--- config.mk ---
export PLATFORM = asap7
export DESIGN_NAME = single_bus_interconnect
export DESIGN_NICKNAME = d
export VERILOG_FILES = /design/src/rtl/single_bus_interconnect.sv
export SDC_FILE = /design/constraint.sdc
export NUM_CORES = 1
export LEC_CHECK = 0
export ABC_AREA = 1
export BUFFER_PORTS_ARGS = -buffer_cell BUFx2_ASAP7_75t_R
export CAP_MARGIN = 0
export CORE_MARGIN = 1.5
export CORE_UTILIZATION = 35
export CORNER = BC
export CTS_CLUSTER_DIAMETER = 25
export DETAILED_ROUTE_END_ITERATION = 8
export PLACE_DENSITY_LB_ADDON = 0.12
export SYNTH_ARGS = -nofsm -noshare
export SYNTH_HDL_FRONTEND = slang
export SYNTH_SLANG_ARGS = --single-unit
--- constraint.sdc ---
# times in ps, capacitances in fF
create_clock -name clk -period 690 [get_ports clk]
set_input_delay 103.5 -clock clk [delete_from_list [all_inputs] [get_ports clk]]
set_output_delay 103.5 -clock clk [all_outputs]
set_load 1 [all_outputs]
--- src/rtl/single_bus_interconnect.sv ---
// Single-bus interconnect: address decode, per-slave wait states that drive
// the core stall, read-data multiplexing and unmapped-access error capture.
module single_bus_interconnect #(
    parameter int ADDR_BUS_WIDTH = 16,
    parameter int NR_OF_SLAVES = 4,
    parameter logic [ADDR_BUS_WIDTH*NR_OF_SLAVES-1:0] SLAVE_BASE =
        {16'h1000, 16'h2000, 16'h4000, 16'h8000},
    parameter logic [ADDR_BUS_WIDTH*NR_OF_SLAVES-1:0] SLAVE_MASK =
        {16'hF000, 16'hE000, 16'hC000, 16'h8000},
    parameter logic [4*NR_OF_SLAVES-1:0] SLAVE_WAIT = 16'h2010,
    parameter string SYNCHRONOUS_OUTPUT = "TRUE"
) (
    input  logic                       clk,
    input  logic                       rst,
    input  logic                       m_req,
    input  logic [ADDR_BUS_WIDTH-1:0]  m_addr,
    input  logic [31:0]                m_out,
    input  logic                       m_write_w,
    input  logic                       m_write_h,
    input  logic                       m_write_b,
    output logic [31:0]                m_in,
    output logic                       m_stall,
    output logic [NR_OF_SLAVES-1:0]    s_cs,
    output logic [ADDR_BUS_WIDTH-1:0]  s_addr,
    output logic [31:0]                s_in,
    output logic                       s_write_w,
    output logic                       s_write_h,
    output logic                       s_write_b,
    input  logic [32*NR_OF_SLAVES-1:0] s_dat,
    output logic                       bus_err,
    output logic [ADDR_BUS_WIDTH-1:0]  err_addr,
    output logic [7:0]                 err_cnt
);

    localparam int IDX_W = (NR_OF_SLAVES > 1) ? $clog2(NR_OF_SLAVES) : 1;
    // Registered slave outputs cost every slave one extra cycle.
    localparam logic [4:0] SYNC_LAT = (SYNCHRONOUS_OUTPUT == "TRUE") ? 5'd1 : 5'd0;

    typedef enum logic [1:0] {
        ST_IDLE = 2'd0,
        ST_WAIT = 2'd1,
        ST_ERR  = 2'd2
    } state_t;

    state_t                    state_reg;
    logic [IDX_W-1:0]          idx_reg;
    logic [4:0]                cnt_reg;
    logic [31:0]               m_in_reg;
    logic [ADDR_BUS_WIDTH-1:0] err_latch_reg;
    logic [ADDR_BUS_WIDTH-1:0] err_addr_reg;
    logic [7:0]                err_cnt_reg;

    logic [NR_OF_SLAVES-1:0]   hit;
    logic [4:0]                slave_lat [NR_OF_SLAVES];
    logic                      hit_any;
    logic [IDX_W-1:0]          hit_idx;
    logic [4:0]                lat_hit;
    logic [IDX_W-1:0]          sel_idx;
    logic [31:0]               rd_data;
    logic                      complete;
    logic                      is_write;

    // Per-slave window match and total access latency.
    generate
        for (genvar gi = 0; gi < NR_OF_SLAVES; gi++) begin : g_slave
            assign hit[gi] = ((m_addr & SLAVE_MASK[gi*ADDR_BUS_WIDTH +: ADDR_BUS_WIDTH])
                              == SLAVE_BASE[gi*ADDR_BUS_WIDTH +: ADDR_BUS_WIDTH]);
            assign slave_lat[gi] = {1'b0, SLAVE_WAIT[gi*4 +: 4]} + SYNC_LAT;
        end
    endgenerate

    // Priority encode the hits: the lowest index wins on overlapping windows.
    always_comb begin
        hit_any = 1'b0;
        hit_idx = '0;
        for (int i = NR_OF_SLAVES - 1; i >= 0; i--) begin
            if (hit[i]) begin
                hit_any = 1'b1;
                hit_idx = IDX_W'(i);
            end
        end
    end

    assign lat_hit  = slave_lat[hit_idx];
    assign sel_idx  = (state_reg == ST_WAIT) ? idx_reg : hit_idx;
    assign rd_data  = s_dat[sel_idx*32 +: 32];
    assign is_write = m_write_w | m_write_h | m_write_b;

    assign s_addr   = m_addr;
    assign s_in     = m_out;
    assign bus_err  = (state_reg == ST_ERR);
    assign err_addr = err_addr_reg;
    assign err_cnt  = err_cnt_reg;

    // Bus-side outputs: selects, stall, gated strobes and read-data mux.
    // Everything is forced idle while reset is held so the reset is visible at once.
    always_comb begin
        s_cs      = '0;
        m_stall   = 1'b0;
        complete  = 1'b0;
        m_in      = m_in_reg;
        s_write_w = 1'b0;
        s_write_h = 1'b0;
        s_write_b = 1'b0;
        if (!rst && m_req) begin
            case (state_reg)
                ST_IDLE: begin
                    if (hit_any) begin
                        s_cs[hit_idx] = 1'b1;
                        if (lat_hit == 5'd0) begin
                            complete = 1'b1;
                        end else begin
                            m_stall = 1'b1;
                        end
                    end else begin
                        m_stall = 1'b1;
                        m_in    = 32'h0;
                    end
                end
                ST_WAIT: begin
                    s_cs[idx_reg] = 1'b1;
                    if (cnt_reg == 5'd0) begin
                        complete = 1'b1;
                    end else begin
                        m_stall = 1'b1;
                    end
                end
                default: ;
            endcase
        end
        // Strobes only pass in the completion cycle, so each write lands once.
        if (complete) begin
            m_in      = rd_data;
            s_write_w = m_write_w;
            s_write_h = m_write_h;
            s_write_b = m_write_b;
        end
    end

    // Access FSM, wait counter, read-data hold and error capture.
    always_ff @(posedge clk or posedge rst) begin
        if (rst) begin
            state_reg     <= ST_IDLE;
            idx_reg       <= '0;
            cnt_reg       <= '0;
            m_in_reg      <= '0;
            err_latch_reg <= '0;
            err_addr_reg  <= '0;
            err_cnt_reg   <= '0;
        end else begin
            case (state_reg)
                ST_IDLE: begin
                    if (m_req) begin
                        if (hit_any) begin
                            if (lat_hit != 5'd0) begin
                                idx_reg   <= hit_idx;
                                cnt_reg   <= lat_hit - 5'd1;
                                state_reg <= ST_WAIT;
                            end
                        end else begin
                            err_latch_reg <= m_addr;
                            state_reg     <= ST_ERR;
                        end
                    end
                end
                ST_WAIT: begin
                    // A dropped request aborts; otherwise count down to completion.
                    if (!m_req || cnt_reg == 5'd0) begin
                        state_reg <= ST_IDLE;
                    end else begin
                        cnt_reg <= cnt_reg - 5'd1;
                    end
                end
                ST_ERR: begin
                    err_addr_reg <= err_latch_reg;
                    if (err_cnt_reg != 8'hFF) begin
                        err_cnt_reg <= err_cnt_reg + 8'd1;
                    end
                    state_reg <= ST_IDLE;
                end
                default: state_reg <= ST_IDLE;
            endcase
            if (complete && !is_write) begin
                m_in_reg <= rd_data;
            end
        end
    end

endmodule

==> results.yml, run 1 <==
clock_tree:
  number_of_gates_resized_after_cts: 0
  worstSkewPairLatency_ps: 49
  cts_hold_repair.buffers: 0
  clock_tree.root_cell: "BUFx4_ASAP7_75t_R"
  clock_tree.htree_level_count: 3
  cts_max_path_buffers: 2
  path_clk_slew_ps: 22
  cts_tree: "done"
  cts_made_buffers: 9
  cts_setup_buffers: 0
  cts.sink_count: 81
placement:
  place.gp.congestion: 0.526
  detailed_place_hpwl_mm: 1.84
  dp_cells: 1122
  place.port_buffers: 230
sta:
  timing.final.max_slew_violations: 0
  post-route-period-util_pct: 73.7
  max_freq_mhz: 1970
  fin_hold_viols: 0
  max_slew_margin_pct: 29.0
  grt_setup_unrepaired: "no"
  setup-violations-final: 0
  min_period_ps: 508
  hold-worst-slack_ps: 38.6
  worstMarginPinSlew_ps: 227
  timing.setup.tns_ps: 0
  worst_clock_skew_ps: 3.49
routing:
  dr_total_vias: 7467
  routed_via_density: 6.56
  detailedRoute.firstIterationViolations: 75
  drc: 0
  wl_per_cell_um: 2.18
  post_route_wl_mm: 2.48
  detailedRoute.firstPassIterationCount: 3
  route.antenna.remaining_nets: 0
min_path:
  worst_hold_path_type: "flop to flop"
  hp-start: "err_cnt[4]"
cells_and_area:
  commonest_non_fill_non_tap_cell_in_the_layout: "BUFx2_ASAP7_75t_R"
  largest_register_ff_count: 32
  number_of_antenna_repair_diodes: 0
  post_layout_nonfiller_instances: 1138
  layout.nets: 1193
  most-common-layout-cells: "BUFx2_ASAP7_75t_R, NAND2x1_ASAP7_75t_R, AOI21x1_ASAP7_75t_R"
  layout_cell_share_with_drive_strength_beyond_1_pct: 31.7
  fillers: 1548
  layout-area-overhead-vs-synth_pct: 19.2
grt:
  grt_max_degree: 65
  global_route.usage.total_pct: 7.64
  grt_pass1_wl_mm: 3.78
  first_global_vias: 7034
  grt_overflow: 0
die:
  die_span_in_x_um: 19.7
  die_area_um2: 387
  floorplan.die.height_um: 19.7
  coreArea_um2: 274
  floorplan.rows: 61
  io-pin-count: 295
  floorplan.initialDensity_pct: 35.6
power_and_ir_drop:
  static-leakage-power_nw: 64.2
  powerDensity_nw_per_um2: 8870
  vdd_drop_max_mv: 2.87
worst_setup_path:
  critPathLaunch: "state_reg[0]"
  critPathMaxFanout: 64
  worstSetupPathType: "flop to output port"
  endpoint_kind: "output port"
  rrSetupSlack_ps: 336
  worst_r2r_startpoint: "state_reg[0]"
  cp_max_stage_cell: "DFFASRHQNx1_ASAP7_75t_R"
  worstPathArrival_ps: 405
  critical_path_required_ps: 587
  crit_path_max_incr_delay_ps: 64
  setup.worst_path.start_class: "flop"
  critical_path.cell_chain: "INVx4 > NAND2x2 > NOR2x2 > AOI21x1 > BUFx6f > AOI21x1 > NAND2x1 > NAND2x1 > OAI21x1 > BUFx2"
synthesis:
  synth_cell_types: 28
  yosys_register_bits: 81
  ys_seq_area_share_pct: 31.5
  synth.cell_area_um2: 97.4
  synth.top_cell.area_share_pct: 31.5
  post_synthesis_area_per_instance_um2: 0.125
  top_cells_by_area_in_the_synthesized_netlist: "DFFASRHQNx1_ASAP7_75t_R, AOI21x1_ASAP7_75t_R, OAI21x1_ASAP7_75t_R"
  ys_warn_count: 1
  synth_largest_area_cell: "DFFASRHQNx1_ASAP7_75t_R"
  async_flop_share_pct: 100
  syn-instance-count: 781
  synth_ff_type: "DFFASRHQNx1_ASAP7_75t_R"
job:
  maxCapViolations: 0
status:
  run_status: "completed"
worst paths after layout:
kind | endpoint | cells after the start
max | m_in[25] | 10
min | err_cnt[4] | 1
max reg2reg | m_in_reg[20] | 9
min reg2reg | err_cnt[4] | 1
max in group asynchronous | m_in_reg[22] | 3
min in group asynchronous | err_latch_reg[4] | 2
metal layers:
| layer | part of all wire (%) | up-vias | track usage (%) | wire length [µm] |
|---|---|---|---|---|
| M1 | - | 2847 | - | - |
| M2 | 41 | 4021 | 18.0 | 1010 |
| M3 | 44 | 397 | 14.1 | 1100 |
| M4 | 8.3 | 192 | 2.43 | 205 |
| M5 | 6.5 | 10 | 2.95 | 161 |
| M6 | 0 | 0 | 0.0790 | 0 |
| M7 | 0 | - | 0 | 0 |
per-stage QoR:
stage / util [%] / power [mW] / cell area (µm²) / setup slack, ps
final: 42.4 / 1.03 / 116 / 182
after global placement: 41.5 / 0.923 / 114 / 212
after detailed placement: 41.6 / 0.923 / 114 / 210
after CTS: 42.4 / 1.04 / 116 / 208
after global routing: 42.4 / 1.08 / 116 / 173
after floorplan: - / 0.812 / 101 / 333
area by class of cell:
| type | instances | area [µm²] | share of cell area (%) |
|---|---|---|---|
| multi-input cells | 510 | 54.4 | 46.8 |
| inverters | 91 | 4.11 | 3.54 |
| clock inverters | 6 | 1.01 | 0.866 |
| repair buffers | 237 | 17.7 | 15.3 |
| flip-flops and latches | 81 | 30.7 | 26.4 |
| well taps | 122 | 3.56 | 3.06 |
| tie cells | 81 | 3.54 | 3.05 |
| clock buffers | 10 | 1.09 | 0.942 |
report_power, final:
part / switching (mW) / internal, mW
Combinational: 0.365 / 0.261
Clock: 0.0729 / 0.0447
Sequential: 0.0391 / 0.247
kinds of logic after synthesis:
logic type	share of synthesized area (%)
compound gates	29.2
xor+xnor	0.988
buf+inv	12.7
flops	31.5
other cells	0.0449
simple gates	25.6
worst max-delay path: cells and delay by family, from the launching register on:
kind                   cells  cell delay [ps]
AO/OA/AOI/OAI              3               57
buffers and inverters      3               57
flip-flops                 1               64
AND/OR/NAND/NOR            4              105
Yosys cell counts (all sizes together) (5+ instances only):
cell and number:
INV 91, BUF 98, NAND3 33, AO21 33
NAND2 114, AOI21 108, DFFASRHQN 81, AND3 16
OAI21 104, AND2 46, XOR2 5, NOR2 41
(Power assumes the default switching activity.)
==> inputs of run 2 (changes only) <==
==> constraint.sdc (replaced) <==
# times in ps, capacitances in fF
create_clock -name clk -period 525 [get_ports clk]
set_input_delay 78.75 -clock clk [delete_from_list [all_inputs] [get_ports clk]]
set_output_delay 78.75 -clock clk [all_outputs]
set_load 1 [all_outputs]
==> run 2 against run 1 <==
Net effect: first-iteration DRC count up 11%; design area grew 0.65%; via count down 1.7%; critical path type unchanged; largest power group unchanged.
==> results.yml, run 2 (synthesis results as in run 1) <==
status:
  run_status: "completed"
worst_setup_path:
  worst_r2r_startpoint: "state_reg[0]"
  timing.reg2reg.worst_path_depth: 8
  critical_path_required_ps: 446
  worstPathArrival_ps: 388
  rrSetupSlack_ps: 199
  critPathMaxFanout: 64
  worstSetupPathType: "flop to output port"
  endpoint_kind: "output port"
  setup.worst_path.start_class: "flop"
  r2r-end: "m_in_reg[25]"
power_and_ir_drop:
  netsw_mw: 0.630
  powerDensity_nw_per_um2: 11600
  power.sequential.fraction_pct: 27.7
  share_comb_of_total_power_pct: 61.2
  static-leakage-power_nw: 64.7
  p_clk_share_pct: 11.1
  power.switching_fraction_pct: 46.4
  p_int_mw: 0.726
  vdd_drop_max_mv: 3.85
sta:
  setup-violations-final: 0
  fin_hold_viols: 0
  worst_clock_skew_ps: 3.69
  post-route-period-util_pct: 88.9
  grt_setup_unrepaired: "no"
  timing.final.max_slew_violations: 0
  max_slew_margin_pct: 0.884
  timing.setup.tns_ps: 0
  min_period_ps: 467
  layout_setup_ws_ps: 58.2
  worstMarginPinSlew_ps: 317
  max_freq_mhz: 2140
grt:
  first_global_vias: 6948
  grt_max_degree: 65
  grt_pass1_wl_mm: 3.78
  grt_overflow: 0
  global_route.usage.total_pct: 7.65
clock_tree:
  path_clk_slew_ps: 22
  cts_tree: "done"
  cts_setup_buffers: 0
  clock_tree.htree_level_count: 3
  cts_max_path_buffers: 2
  clock_tree.root_cell: "BUFx4_ASAP7_75t_R"
  number_of_gates_resized_after_cts: 0
  cts_hold_repair.buffers: 0
  worstSkewPairLatency_ps: 49
  cts.sink_count: 81
  cts_made_buffers: 9
cells_and_area:
  final_area_um2: 117
  layout_cell_share_with_drive_strength_beyond_1_pct: 32.1
  layout.nets: 1199
  most-common-layout-cells: "BUFx2_ASAP7_75t_R, NAND2x1_ASAP7_75t_R, AOI21x1_ASAP7_75t_R"
  fillers: 1581
  largest_register_ff_count: 32
  commonest_non_fill_non_tap_cell_in_the_layout: "BUFx2_ASAP7_75t_R"
  number_of_antenna_repair_diodes: 0
  layout-area-overhead-vs-synth_pct: 20.0
die:
  die_area_um2: 387
  floorplan.die.height_um: 19.7
  io-pin-count: 295
  die_span_in_x_um: 19.7
  floorplan.initialDensity_pct: 35.6
  coreArea_um2: 274
  floorplan.rows: 61
routing:
  wl_per_cell_um: 2.15
  route.antenna.remaining_nets: 0
  post_route_wl_mm: 2.46
  detailedRoute.firstIterationViolations: 83
  detailedRoute.firstPassIterationCount: 3
  drc: 0
  routed_via_density: 6.42
  dr_total_vias: 7342
placement:
  place.gp.congestion: 0.526
  pre_cts_slack_ps: 119
  place.port_buffers: 230
  placedInstanceArea_um2: 115
  detailed_place_hpwl_mm: 1.87
min_path:
  min_path_cells: 1
  worst_hold_path_type: "flop to flop"
  worstHoldEndpoint: "err_cnt[2]"
  hp-start: "err_cnt[2]"
job:
  maxCapViolations: 0
run 2: worst max path at each step:
stage	from	slack, ps	cells past startpoint	to
after floorplan	m_req	218	9	m_in[10]
after global placement	m_addr[15]	116	9	m_in[22]
after detailed placement	m_addr[15]	119	9	m_in[14]
after CTS	state_reg[0]	101	10	m_in[28]
after global routing	state_reg[0]	49	9	m_in[25]
final	state_reg[0]	58	9	m_in[25]
run 2: metrics by stage:
step | utilization [%] | power [mW] | hold WS (ps) | instances
floorplan | - | 1.07 | 37.0 | 861
global route | 42.7 | 1.42 | 39.7 | 1144
finish | 42.7 | 1.36 | 38.5 | 1144
global placement | 41.8 | 1.21 | 38.4 | 1128
detailed placement | 41.8 | 1.22 | 38.6 | 1128
CTS | 42.7 | 1.37 | 39.0 | 1144
run 2: worst max-delay path: stages (launching register included):
cell and delay, ps:
DFFASRHQNx1_ASAP7_75t_R 63, INVx4_ASAP7_75t_R 10, NAND2x2_ASAP7_75t_R 26, NOR2x2_ASAP7_75t_R 16
BUFx6f_ASAP7_75t_R 25, OAI21x1_ASAP7_75t_R 42, NAND2x1_ASAP7_75t_R 11, NAND2x1_ASAP7_75t_R 16
OAI21x1_ASAP7_75t_R 10, BUFx2_ASAP7_75t_R 18
run 2: final cells by class:
cell class	count	area [µm²]	share of cell area, %
Sequential cell	81	30.7	26.3
Inverter	91	4.11	3.52
Clock buffer	9	0.919	0.786
Multi-Input combinational cell	510	54.4	46.5
Clock inverter	7	1.36	1.16
Tap cell	122	3.56	3.04
Timing Repair Buffer	243	18.3	15.7
Tie cell	81	3.54	3.03
run 2: metal layers:
metal,part of all wire (%),vias to the layer above,track usage (%),wire [µm]
M7,0,-,0,0
M6,0,0,0.0790,0
M5,7.4,10,3.27,181
M4,8.2,187,2.73,201
M3,43,376,13.4,1050
M2,42,3910,18.3,1020
M1,-,2859,-,-
run 2: power by group through the flow:
stage	sequential [mW]	combinational [mW]	clock, mW
final	0.376	0.829	0.150
after global routing	0.382	0.878	0.163
after CTS	0.377	0.834	0.156
after detailed placement	0.384	0.833	0
after global placement	0.384	0.831	0
after floorplan	0.379	0.689	0
==> inputs of run 3 (changes only) <==
--- a/config.mk
+++ b/config.mk
@@ -11,9 +11,11 @@
 export CORE_MARGIN = 1.5
 export CORE_UTILIZATION = 35
 export CORNER = BC
+export CTS_BUF_LIST = BUFx8_ASAP7_75t_R
 export CTS_CLUSTER_DIAMETER = 25
 export DETAILED_ROUTE_END_ITERATION = 8
 export PLACE_DENSITY_LB_ADDON = 0.12
+export RECOVER_POWER = 100
 export SYNTH_ARGS = -nofsm -noshare
 export SYNTH_HDL_FRONTEND = slang
 export SYNTH_SLANG_ARGS = --single-unit
==> run 3 against run 2 <==
Net effect: utilization is 0.12 points higher; fmax fell by 1.9%; via count is 0.18% higher; clock-buffer cell count unchanged; register-to-register slack worse by 120 ps; sequential share of layout area down 0.072 points; first-iteration DRC count is 4.8% higher; design area rose by 0.27%; the run now ends with max-capacitance violations unresolved.
==> results.yml, run 3 (synthesis results as in run 1) <==
status:
  run_status: "complete, but fails checks"
  failed_checks: "max-capacitance violations"
clock_tree:
  number_of_gates_resized_after_cts: 0
  cts.sink_count: 81
  clock_tree.htree_level_count: 3
  clock_tree.root_cell: "BUFx8_ASAP7_75t_R"
  path_clk_slew_ps: 15
  cts_hold_repair.buffers: 0
  cts_max_path_buffers: 2
  cts_setup_buffers: 0
  cts_tree: "done"
  cts_made_buffers: 9
  worstSkewPairLatency_ps: 42
routing:
  post_route_wl_mm: 2.46
  detailroute.wirelength.m4_um: 197
  route.antenna.remaining_nets: 0
  detailedRoute.firstPassIterationCount: 3
  routed_via_density: 6.43
  m3_wirelength_mm: 1.05
  detailedRoute.firstIterationViolations: 87
  wl_m2_mm: 1.03
  wl_per_cell_um: 2.15
  drc: 0
  dr_total_vias: 7355
sta:
  post-route-period-util_pct: 90.6
  max_slew_margin_pct: 1.41
  timing.setup.tns_ps: 0
  fin_hold_viols: 0
  worstMarginPinSlew_ps: 315
  grt_setup_unrepaired: "no"
  setup-violations-final: 0
  max_freq_mhz: 2100
  min_period_ps: 476
  worst_clock_skew_ps: 2.86
  timing.final.max_slew_violations: 0
power_and_ir_drop:
  powerDensity_nw_per_um2: 11900
  vdd_drop_max_mv: 3.86
  static-leakage-power_nw: 65.0
placement:
  dp_cells: 1128
  placedInstanceArea_um2: 115
  detailed_place_hpwl_mm: 1.87
  place.gp.congestion: 0.526
  place.port_buffers: 230
die:
  floorplan.die.height_um: 19.7
  io-pin-count: 295
  die_area_um2: 387
  floorplan.initialDensity_pct: 35.6
  coreArea_um2: 274
  floorplan.rows: 61
  die_span_in_x_um: 19.7
grt:
  grt_max_degree: 65
  grt_overflow: 0
  first_global_vias: 6946
  global_route.usage.total_pct: 7.65
  grt_pass1_wl_mm: 3.78
cells_and_area:
  layout.nets: 1199
  post_layout_nonfiller_instances: 1144
  multi_input_area_um2: 54.2
  final_core_util_pct: 42.8
  final_area_um2: 117
  layout_cell_share_with_drive_strength_beyond_1_pct: 31.3
  number_of_antenna_repair_diodes: 0
  final-seq-area_um2: 30.7
  layout-area-overhead-vs-synth_pct: 20.3
  largest_register_ff_count: 32
  most-common-layout-cells: "BUFx2_ASAP7_75t_R, NAND2x1_ASAP7_75t_R, AOI21x1_ASAP7_75t_R"
  fillers: 1578
  commonest_non_fill_non_tap_cell_in_the_layout: "BUFx2_ASAP7_75t_R"
worst_setup_path:
  worstSetupPathType: "flop to output port"
  critPathMaxFanout: 64
  endpoint_kind: "output port"
  critical_path_required_ps: 446
  worstPathArrival_ps: 397
  setup.worst_path.start_class: "flop"
min_path:
  worst_hold_path_type: "flop to flop"
job:
  maxCapViolations: 1
-- run 3: cell type report --
| class | count | share of cell area [%] |
|---|---|---|
| inverters | 91 | 3.46 |
| flip-flops and latches | 81 | 26.2 |
| tie cells | 81 | 3.02 |
| repair buffers | 243 | 15.6 |
| multi-input cells | 510 | 46.2 |
| clock buffers | 9 | 1.34 |
| clock inverters | 7 | 1.16 |
| well taps | 122 | 3.03 |
-- run 3: worst max-delay path, stage by stage, from the launching register on --
cell and delay, ps:
DFFASRHQNx1_ASAP7_75t_R 59, INVx4_ASAP7_75t_R 8, NAND2x1_ASAP7_75t_R 45, NOR2x2_ASAP7_75t_R 19
BUFx6f_ASAP7_75t_R 27, OAI21x1_ASAP7_75t_R 42, NAND2x1_ASAP7_75t_R 11, NAND2x1_ASAP7_75t_R 16
OAI21x1_ASAP7_75t_R 10, BUFx2_ASAP7_75t_R 18
-- run 3: per-layer routing --
| metal | vias up | global-route usage, % | part of all wire [%] |
|---|---|---|---|
| M1 | 2859 | - | - |
| M2 | 3924 | 18.3 | 42 |
| M3 | 372 | 13.5 | 43 |
| M4 | 190 | 2.73 | 8.0 |
| M5 | 10 | 3.27 | 7.4 |
| M6 | 0 | 0.0790 | 0 |
| M7 | - | 0 | 0 |
-- run 3: worst paths after layout --
check                                to          from  slack [ps]  cells past startpoint
setup / recovery               m_in[25]  state_reg[0]          49                      9
hold / removal               err_cnt[2]    err_cnt[2]          38                      1
setup reg to reg           m_in_reg[15]  state_reg[1]          78                      7
hold reg to reg              err_cnt[2]    err_cnt[2]          38                      1
max in group asynchronous  state_reg[1]           rst         296                      3
min in group asynchronous    idx_reg[1]           rst          94                      2
-- run 3: power by group --
group          switching [mW]  internal (mW)  total, mW
registers              0.0505          0.327      0.378
logic                   0.479          0.351      0.830
clock network           0.102         0.0887      0.190
-- run 3: stage by stage --
stage / power (mW) / hold WS, ps / worst slack [ps]
final: 1.40 / 38.5 / 49.4
after global routing: 1.46 / 39.5 / 41.2
after CTS: 1.41 / 38.9 / 110
after detailed placement: 1.22 / 38.6 / 119
after global placement: 1.21 / 38.4 / 116
after floorplan: 1.07 / 37.0 / 218
